### src/rtl/execute.sv
// Execute stage: captures an operation, evaluates it over one or two cycles,
// and holds the result until the controller drops en. The optional carry
// output is enabled by defining EXECUTE_CARRY_EN.
module execute #(
   parameter logic [1:0] OP_NOP = 2'b00,
   parameter logic [1:0] OP_LOD = 2'b01,
   parameter logic [1:0] OP_STR = 2'b10,
   parameter logic [1:0] OP_ADD = 2'b11
) (
   input  logic       clk,
   input  logic       rst,
   input  logic       en,
   input  logic [1:0] op,
   input  logic       srcdst,
   input  logic [7:0] imm,
   input  logic [7:0] a,
   input  logic [7:0] b,
   output logic [7:0] val,
   output logic [1:0] wb_op,
   output logic       wb_srcdst,
   output logic       ready
`ifdef EXECUTE_CARRY_EN
   ,
   output logic       carry
`endif
);

   typedef enum logic [1:0] {
      IDLE  = 2'd0,
      EXEC  = 2'd1,
      ADDHI = 2'd2,
      DONE  = 2'd3
   } state_t;

   state_t     r_state;
   state_t     w_next;
   logic [1:0] r_op;
   logic       r_srcdst;
   logic [7:0] r_imm;
   logic [7:0] r_a;
   logic [7:0] r_b;
   logic [7:0] r_val;
   logic       r_ready;
   logic       r_nc;
   logic [4:0] w_lo_sum;
   logic [4:0] w_hi_sum;
`ifdef EXECUTE_CARRY_EN
   logic       r_carry;
`endif

   // The add is split into nibbles so each cycle only carries a 4-bit adder.
   assign w_lo_sum = {1'b0, r_a[3:0]} + {1'b0, r_b[3:0]};
   assign w_hi_sum = {1'b0, r_a[7:4]} + {1'b0, r_b[7:4]} + {4'b0000, r_nc};

   // NOTE: registers use non-blocking assignments so every flop samples
   // pre-edge values regardless of the order the statements are written in.
   always_ff @(posedge clk) begin
      if (rst) r_state <= IDLE;
      else     r_state <= w_next;
   end

   // NOTE: w_next gets a default before the case so no path leaves it
   // unassigned, which would otherwise infer a latch.
   always_comb begin
      w_next = r_state;
      case (r_state)
         IDLE:    if (en) w_next = EXEC;
         EXEC:    if (!en)                 w_next = IDLE;
                  else if (r_op == OP_ADD) w_next = ADDHI;
                  else                     w_next = DONE;
         ADDHI:   w_next = en ? DONE : IDLE;
         DONE:    if (!en) w_next = IDLE;
         default: w_next = IDLE;
      endcase
   end

   always_ff @(posedge clk) begin
      if (rst) begin
         r_op     <= OP_NOP;
         r_srcdst <= 1'b0;
         r_imm    <= 8'h00;
         r_a      <= 8'h00;
         r_b      <= 8'h00;
         r_val    <= 8'h00;
         r_ready  <= 1'b0;
         r_nc     <= 1'b0;
`ifdef EXECUTE_CARRY_EN
         r_carry  <= 1'b0;
`endif
      end else begin
         // ready is high exactly while the FSM sits in DONE.
         r_ready <= (w_next == DONE);
         if (r_state == IDLE && en) begin
            r_op     <= op;
            r_srcdst <= srcdst;
            r_imm    <= imm;
            r_a      <= a;
            r_b      <= b;
         end
         if (r_state == EXEC && en) begin
            case (r_op)
               OP_LOD:  r_val <= r_imm;
               OP_STR:  r_val <= r_srcdst ? r_b : r_a;
               OP_ADD:  {r_nc, r_val[3:0]} <= w_lo_sum;
               default: r_val <= r_val;
            endcase
         end
         if (r_state == ADDHI && en) begin
            r_val[7:4] <= w_hi_sum[3:0];
`ifdef EXECUTE_CARRY_EN
            r_carry    <= w_hi_sum[4];
`endif
         end
      end
   end

   assign val       = r_val;
   assign wb_op     = r_op;
   assign wb_srcdst = r_srcdst;
   assign ready     = r_ready;
`ifdef EXECUTE_CARRY_EN
   assign carry     = r_carry;
`endif

endmodule

### config.mk
export PLATFORM = ihp-sg13g2
export DESIGN_NAME = execute
export DESIGN_NICKNAME = d
export VERILOG_FILES = /design/src/rtl/execute.sv
export SDC_FILE = /design/constraint.sdc
export NUM_CORES = 1
export LEC_CHECK = 0
export ABC_AREA = 1
export BUFFER_PORTS_ARGS = -buffer_cell sg13g2_buf_2
export CORE_MARGIN = 25
export CORE_UTILIZATION = 31
export CTS_CLUSTER_SIZE = 7
export DETAILED_ROUTE_END_ITERATION = 12
export REMOVE_ABC_BUFFERS = 1
export SYNTH_ARGS = -nofsm -noshare
export SYNTH_HDL_FRONTEND = slang
export SYNTH_SLANG_ARGS = --single-unit
### constraint.sdc
create_clock -name clk -period 2.87 [get_ports clk]
set_clock_uncertainty 0.05 [all_clocks]
set_input_delay 0.574 -clock clk [delete_from_list [all_inputs] [get_ports clk]]
set_output_delay 0.574 -clock clk [all_outputs]
set_load 0.005 [all_outputs]
==> metrics.txt, run 1 <==
critical path class=input pin to flip-flop; Ports=between 40 and 50; synth-to-layout area growth=21.5%; vias per inst=5.36; post-route setup TNS=0 ps; pin count of the biggest net entering global routing=9; post-CTS sizing=0; post-synth cell types=24; Final Util=between 30% and 40%; minimum clock period=1430 ps; Syn Inst Count=250; CTS Hold Bufs=0; max-fanout violation count=0; Mapped Area=between 3000 and 4000 um^2; net switching power=roughly 0.00022 W; H-tree level count=3; CTS buffer count=9; DRC Markers=0; DIE AREA=around 25000 um^2; ranking of synthesized cells by area=dfrbpq_1 52%, a21oi_1 12%, o21ai_1 10%, nand2_1 6.1%, inv_1 5.2%; Final GP Congestion=~0.46; crit path launch type=input pin; status=complete, no violations; Final setup viols=0; Inserted Diodes=0; grt ovf=0; Reg clk slew, reported paths=approximately 40 ps; Critical Path End Type=flip-flop; final setup margin=roughly 1400 ps; share of the synthesized area in the top cell type=between 50% and 60%; clk sinks=39; I/O Buffers=between 40 and 50; Slew HR=approximately 88%; initial antenna violation count=0; vias in the first global route=around 1900; Clk network pwr share=20.1%; die width=roughly 160 um; Reg-to-Reg Start=r_state[1]; CP startpoint=en; CTS tree=built; Pwr per Cell Area=around 260 nW/um^2; drt first pass iters=4; pre-CTS setup slack=between 1000 and 1500 ps; Well Taps=0; Fillers=755; Post-DRT Antenna Nets=0; Ys Warns=1; final hold vios=0; Seq/Total Area, Yosys=between 50% and 60%; Seq cells post-synth=39; RSZ-0062 raised after global routing=no; Nets=approximately 370; Slew Limit Fails=0; f_max=roughly 700 MHz; CP Data Required Time=~3000 ps; CP arrival=about 1500 ps; WL per Instance=22.4 um; Starting DRT DRC Count=81; Max VDD drop=around 3.5 mV; drt total wl=approximately 7600 um; Hold WC Path Type=flip-flop to flip-flop; syn avg cell area=14.8 um^2; Root Driver=buf_4; Clock Latency Late Sink=~230 ps; Via Count=~1800; HP Start=r_imm[7]; post-synth top area cell=dfrbpq_1; leak pwr=450 nW; Int Pwr=0.000948 W; Net Sw Frac=between 10% and 20%; Reg power frac=about 69%; period utilization=between 40% and 50%; Worst Tran Pin Value=roughly 310 ps; Initial Util=about a third; row cnt=28; GRT Total Usage=approximately 4.2%; Bufs on Longest Clock Path=2; count leader, synth=a21oi_1; setup bufs post-CTS=0; commonest cells in the netlist=49 x a21oi_1, 42 x o21ai_1, 39 x dfrbpq_1; Die Height=between 150 and 200 um; first-pass GRT wire length=between 10000 and 15000 um; maximum fanout along the worst path=8; Max-cap violations=0; share of cells above drive strength 1=about 17%; Primary FF master, synth=dfrbpq_1; dpl hpwl=just over 6000 um; combinational power share=between 10% and 20%; core box area=roughly 11000 um^2
[path summary, 6_finish.rpt]
kind | to | slack (ps) | depth (start not counted)
worst min register to register | r_imm[7] | 250 | 2
worst max register to register | r_b[1] | 1610 | 6
worst max-delay path | r_b[1] | 1440 | 6
worst min-delay path | r_imm[7] | 250 | 2
[flip-flops by register name (all words and copies together), names as in the netlist]
signal / cells
val: 8
r_a: 8
wb_srcdst: 1
ready: 1
wb_op: 2
r_b: 8
r_nc: 1
r_imm: 8
r_state: 2
[metrics by stage]
stage / area [um^2] / cells / power (W) / hold WS, ps
after floorplan: 3890 / 278 / 0.000885 / 217
after global placement: 4350 / 331 / 0.000935 / 235
after detailed placement: 4350 / 331 / 0.000938 / 244
after CTS: 4480 / 341 / 0.00117 / 257
after global routing: 4480 / 341 / 0.00122 / 270
final: 4480 / 341 / 0.00116 / 251
[final cells by class]
class / count / area [um^2] / area share (%)
clock buffers: 9 / 131 / 2.91
clock inverters: 1 / 5.44 / 0.121
inverters: 38 / 216 / 4.82
multi-input cells: 162 / 1480 / 33.0
flip-flops and latches: 39 / 1910 / 42.6
tie cells: 39 / 283 / 6.31
repair buffers: 53 / 459 / 10.2
[metal layers]
metal | global-route usage [%] | wire, um
Metal5 | 0 | 0
Metal4 | 0 | 54
Metal3 | 6.56 | 3260
Metal2 | 10.7 | 4310
[cell families after synthesis]
kind of cell / share of synthesized area, %
AOI/OAI and AO/OA: 25.3
other: 0.197
and+or+nand+nor: 12.4
xor gates and xnor gates: 2.36
buffers and inverters: 7.92
DFF: 51.8
[worst max-delay path, cell delays in order]
cell      delay, ps
buf_2            80
nand3b_1        270
buf_1           220
buf_1           170
o21ai_1         130
a21oi_1          50
[placed cells by master (no fill, tap or decap), types with 3 or more instances in the layout]
master    Yosys  routed
nand2b_1      3       3
a21oi_1      49      49
buf_4         0       9
buf_2         2      41
dfrbpq_1     39      39
nand2_1      31      31
o21ai_1      42      42
inv_1        35      36
nor2_1        8       8
tiehi         1      39
a221oi_1      4       4
buf_1         8      12
nand3_1       8       8
xor2_1        5       5
[power by group through the flow]
| stage | logic [W] | registers [W] | clock network (W) |
|---|---|---|---|
| 3_3_place_gp | 0.000122 | 0.000813 | 0 |
| 3_5_place_dp | 0.000124 | 0.000814 | 0 |
| 2_1_floorplan | 0.0000777 | 0.000808 | 0 |
| 4_1_cts | 0.000125 | 0.000805 | 0.000245 |
| 5_1_grt | 0.000141 | 0.000809 | 0.000266 |
| 6_report | 0.000124 | 0.000805 | 0.000234 |
(Power assumes the default switching activity.)
==> run 2: changes to the inputs <==
- clock period: 2.87 -> 1.3 ns (I/O delays scaled with it)
==> metrics.txt, run 2 (same netlist as run 1, synthesis figures left out) <==
Die Height=around 160 um; Max VDD drop=between 4 and 5 mV; Final setup viols=0; final instance area=4580 um^2; Reg-to-Reg Start=wb_op[0]; CTS Hold Bufs=0; Multi-input gate area=between 1000 and 1500 um^2; CTS tree=built; HP Start=rst; Ports=42; grt ovf=0; Root Driver=buf_4; drt first pass iters=4; most frequent cells in the layout=49 x a21oi_1, 44 x buf_2, 42 x o21ai_1; Hold WC Path Type=input pin to flip-flop; Clock Latency Late Sink=about 230 ps; Max-cap violations=0; leak pwr=442 nW; die width=159 um; hold worst-path end=r_state[1]; Slew HR=between 90% and 100%; GRT Total Usage=under 10%; RSZ-0062 raised after global routing=no; WHS Path Cells=2; dpl hpwl=6260 um; crit path launch type=flip-flop; initial antenna violation count=0; drt total wl=a little under 8000 um; post-route setup TNS=0 ps; post-CTS sizing=0; CTS buffer count=9; f_max=approximately 940 MHz; pin count of the biggest net entering global routing=9; Fillers=768; most common cell after layout, fill and taps aside=a21oi_1; reg-to-reg endpoint=val[5]; Final GP Congestion=between 0.4 and 0.5; Well Taps=0; DRC Markers=0; minimum clock period=between 1000 and 1500 ps; row cnt=28; Storage cell area=roughly 1900 um^2; Final Power=roughly 0.0026 W; Inserted Diodes=0; Hold WS=approximately 150 ps; reg2reg path depth=6; Pwr per Cell Area=approximately 560 nW/um^2; Critical Path End Type=output pin; DIE AREA=25300 um^2; maximum fanout along the worst path=6; Worst Tran Pin Value=approximately 230 ps; Reg clk slew, reported paths=around 40 ps; Slew Limit Fails=0; CP arrival=about 750 ps; Nets=about 380; FF-to-FF setup slack=about 250 ps; dpl cell area=around 4400 um^2; vias in the first global route=about 1900; share of cells above drive strength 1=17.7%; I/O Buffers=about 40; critical path class=flip-flop to output pin; H-tree level count=3; final hold vios=0; clk sinks=39; synth-to-layout area growth=24.1%; CP Data Required Time=between 900 and 1000 ps; Via Count=around 1800; WL per Instance=~22 um; first-pass GRT wire length=about 12000 um; max-fanout violation count=0; Bufs on Longest Clock Path=2; Starting DRT DRC Count=roughly 140; period utilization=81.7%; vias per inst=around 5.3; core box area=between 10000 and 15000 um^2; CP startpoint=wb_srcdst; Post-DRT Antenna Nets=0; status=complete, no violations; Initial Util=32.1%; setup bufs post-CTS=0
==> run 2: cell count changes in the layout (fill, tap and decap cells not counted) <==
cell	before	now
buf_1	12	16
buf_2	41	44
buf_4	9	10
buf_8	0	1
==> run 2: worst max path at each step <==
stage,endpoint,slack [ps],cells after the start
floorplan,r_a[0],-570,3
global placement,val[6],170,9
detailed placement,val[6],140,9
CTS,wb_srcdst,220,2
global route,val[5],140,8
finish,wb_srcdst,240,2
==> run 2: power by group <==
group | switching (W) | internal [W]
Combinational | 0.000175 | 0.000116
Clock | 0.000263 | 0.000256
Sequential | 0.0000430 | 0.00173
Total | 0.000481 | 0.00210
==> run 2: final cells by class <==
| type | instances | share of cell area, % |
|---|---|---|
| Sequential cell | 39 | 41.7 |
| Multi-Input combinational cell | 162 | 32.3 |
| Timing Repair Buffer | 62 | 12.1 |
| Tie cell | 39 | 6.18 |
| Inverter | 38 | 4.72 |
| Clock buffer | 9 | 2.85 |
| Clock inverter | 1 | 0.119 |
==> run 2: metrics by stage <==
step                      worst slack (ps)  cells  utilization, %
after floorplan                       -568    278               -
after global placement                 169    340            38.7
after detailed placement               144    340            38.7
after CTS                              219    350            39.9
after global routing                   141    350            39.9
final                                  238    350            39.9
==> run 2: critical path, cell delays in order (launching register included) <==
cell and delay, ps:
dfrbpq_1 240, buf_1 170, buf_2 120
==> run 2: routing by layer <==
| metal | track usage, % | wire (um) | vias to the layer above |
|---|---|---|---|
| Metal4 | 0 | 106 | 0 |
| Metal2 | 11.5 | 4490 | 785 |
| Metal5 | 0 | 0 | - |
| Metal3 | 5.98 | 3100 | 25 |
| Metal1 | - | - | 1030 |
==> run 3: changes to the inputs <==
- ABC_AREA: 1 -> 0
- clock period: 1.3 -> 1.05 ns (I/O delays scaled with it)
==> metrics.txt, run 3 <==
reg-to-reg endpoint=val[0]; post-synth cell types=38; ranking of synthesized cells by area=dfrbpq_1 48%, nand2_1 11%, a21oi_1 9.3%, a221oi_1 3.3%, mux2_1 2.7%; status=complete, no violations; pin count of the biggest net entering global routing=9; DIE AREA=between 20000 and 30000 um^2; Root Driver=buf_4; critical path class=flip-flop to flip-flop; Bufs on Longest Clock Path=2; vias per inst=~5.2; Seq cells post-synth=39; I/O Buffers=41; Final Power=0.00323 W; die width=between 150 and 200 um; Slew HR=91.7%; leak pwr=~470 nW; CP arrival=between 1000 and 1500 ps; vias in the first global route=roughly 2200; Slew Limit Fails=0; most frequent cells in the layout=62 x nand2_1, 52 x buf_2, 41 x a21oi_1; Placed Instances=370; Die Height=between 150 and 200 um; Primary FF master, synth=dfrbpq_1; FF-to-FF setup slack=40 ps; first-pass GRT wire length=roughly 13000 um; Final setup viols=0; period utilization=roughly 96%; initial antenna violation count=0; Seq/Total Area, Yosys=47.6%; Well Taps=0; Pwr per Cell Area=about 630 nW/um^2; non-filler instance count after layout=~390; post-synth top area cell=dfrbpq_1; drt first pass iters=4; maximum fanout along the worst path=7; Critical Path End Type=flip-flop; Fillers=between 800 and 900; Max-cap violations=0; Int Pwr=~0.0026 W; Syn Inst Count=between 200 and 300; clk sinks=39; Metal4 Routed Length=roughly 170 um; CTS tree=built; Worst Tran Pin Value=between 200 and 250 ps; share of cells above drive strength 1=about 24%; drt total wl=around 8400 um; CP max stage delay=240 ps; GRT Total Usage=around 4.4%; Reg clk slew, reported paths=about 40 ps; most common cell after layout, fill and taps aside=nand2_1; Initial Util=32.3%; Ports=42; Reg-to-Reg Start=wb_srcdst; Clock Latency Late Sink=~230 ps; WHS Path Cells=3; Inserted Diodes=0; CTS buffer count=9; combinational power share=between 10% and 20%; Critical Path, Cell by Cell=buf_1 -> o21ai_1 -> a221oi_1 -> mux2_1 -> nand2_1 -> a21oi_1; WL per Instance=21.9 um; Starting DRT DRC Count=97; Nets=about 420; dpl hpwl=6800 um; reg2reg path depth=6; hold worst-path end=r_imm[2]; core box area=12400 um^2; DRC Markers=0; Post-DRT Antenna Nets=0; Mapped Area=between 4000 and 5000 um^2; max-fanout violation count=0; share of the synthesized area in the top cell type=between 40 and 50%; crit path launch type=flip-flop; net switching power=0.000598 W; WL Metal3=about 3600 um; synth-to-layout area growth=28.6%; minimum clock period=a little over 1000 ps; slowest stage cell, crit path=dfrbpq_2; HP Start=imm[2]; H-tree level count=3; final hold vios=0; Metal2 wire length=approximately 4700 um; Via Count=2014; commonest cells in the netlist=62 x nand2_1, 41 x a21oi_1, 39 x dfrbpq_1; Max VDD drop=roughly 8.6 mV; Ys Warns=1; RSZ-0062 raised after global routing=yes; Reg power frac=approximately two thirds; Hold WC Path Type=input pin to flip-flop; f_max=987 MHz; Clk network pwr share=about a fifth; CP Data Required Time=roughly 1100 ps; syn avg cell area=15.4 um^2; grt ovf=0; count leader, synth=nand2_1; Final GP Congestion=between 0.4 and 0.5; Net Sw Frac=18.5%; row cnt=29
==> run 3: cell count changes in the layout (fill, tap and decap cells not counted), sizes merged, moves of 6 or more <==
cell,before,now
o21ai,42,9
and2,1,7
nand2,32,65
a21oi,50,42
buf,71,100
inv,39,11
mux2,0,7
==> run 3: timing repair <==
action,CTS,global route
hold endpoints to repair,0,0
resized for setup,3,14
setup endpoints to repair,23,31
setup buffers,0,6
hold buffers,0,0
pin swaps,0,5
==> run 3: through the flow <==
stage / worst slack, ps / util (%) / TNS [ps] / cell area (um^2) / hold WS (ps)
after detailed placement: -45.4 / 39.6 / -269 / 4920 / 236
after CTS: 7.63 / 40.7 / 0 / 5060 / 82.1
final: 36.9 / 41.5 / 0 / 5150 / 93.4
after global placement: -19.1 / 39.6 / -83.4 / 4920 / 230
after floorplan: 29.1 / - / 0 / 4150 / 213
after global routing: -14.0 / 41.5 / -39.1 / 5150 / 74.1
==> run 3: logic make-up after synthesis <==
logic type | after synthesis | share of synthesized area (%)
buf+inv | 23 | 4.66
compound gates | 66 | 16.9
other cells | 1 | 0.181
simple gates | 114 | 23.8
flops | 39 | 47.6
xor+xnor | 10 | 3.62
mux | 7 | 3.21
==> run 3: worst max path at each step <==
| stage | from | endpoint | slack [ps] | cells after the start |
|---|---|---|---|---|
| after floorplan | wb_op[1] | val[7] | 30 | 5 |
| after global placement | r_state[1] | r_a[0] | -20 | 5 |
| after detailed placement | en | val[7] | -50 | 7 |
| after CTS | r_b[1] | r_nc | 8 | 5 |
| after global routing | wb_srcdst | val[1] | -10 | 6 |
| final | wb_srcdst | val[0] | 40 | 6 |
==> run 3: critical path: cells and delay by family, from the launching register on <==
family	cells	cell delay, ps
buffers and inverters	1	110
AOI/OAI and AO/OA	3	280
and+or+nand+nor	1	60
DFF	1	240
muxes	1	140
==> run 3: layout make-up <==
cell class,count,area (um^2),share of cell area [%]
Timing Repair Buffer,91,846,16.4
Tie cell,39,283,5.49
Sequential cell,39,1930,37.3
Inverter,10,54.4,1.06
Clock inverter,1,5.44,0.106
Multi-Input combinational cell,197,1910,37.1
Clock buffer,9,131,2.53
==> run 3: power by group through the flow <==
stage                     clock network [W]  logic (W)  registers (W)
after floorplan                           0   0.000194        0.00218
after global placement                    0   0.000380        0.00218
after detailed placement                  0   0.000386        0.00218
after CTS                          0.000685   0.000389        0.00216
after global routing               0.000740   0.000454        0.00217
final                              0.000660   0.000404        0.00216
==> run 3: layer usage <==
layer / track usage, % / up-vias / part of all wire [%]
Metal3: 6.81 / 25 / 43
Metal2: 11.5 / 864 / 55
Metal4: 0 / 0 / 2.0
Metal5: 0 / - / 0
Metal1: - / 1125 / -
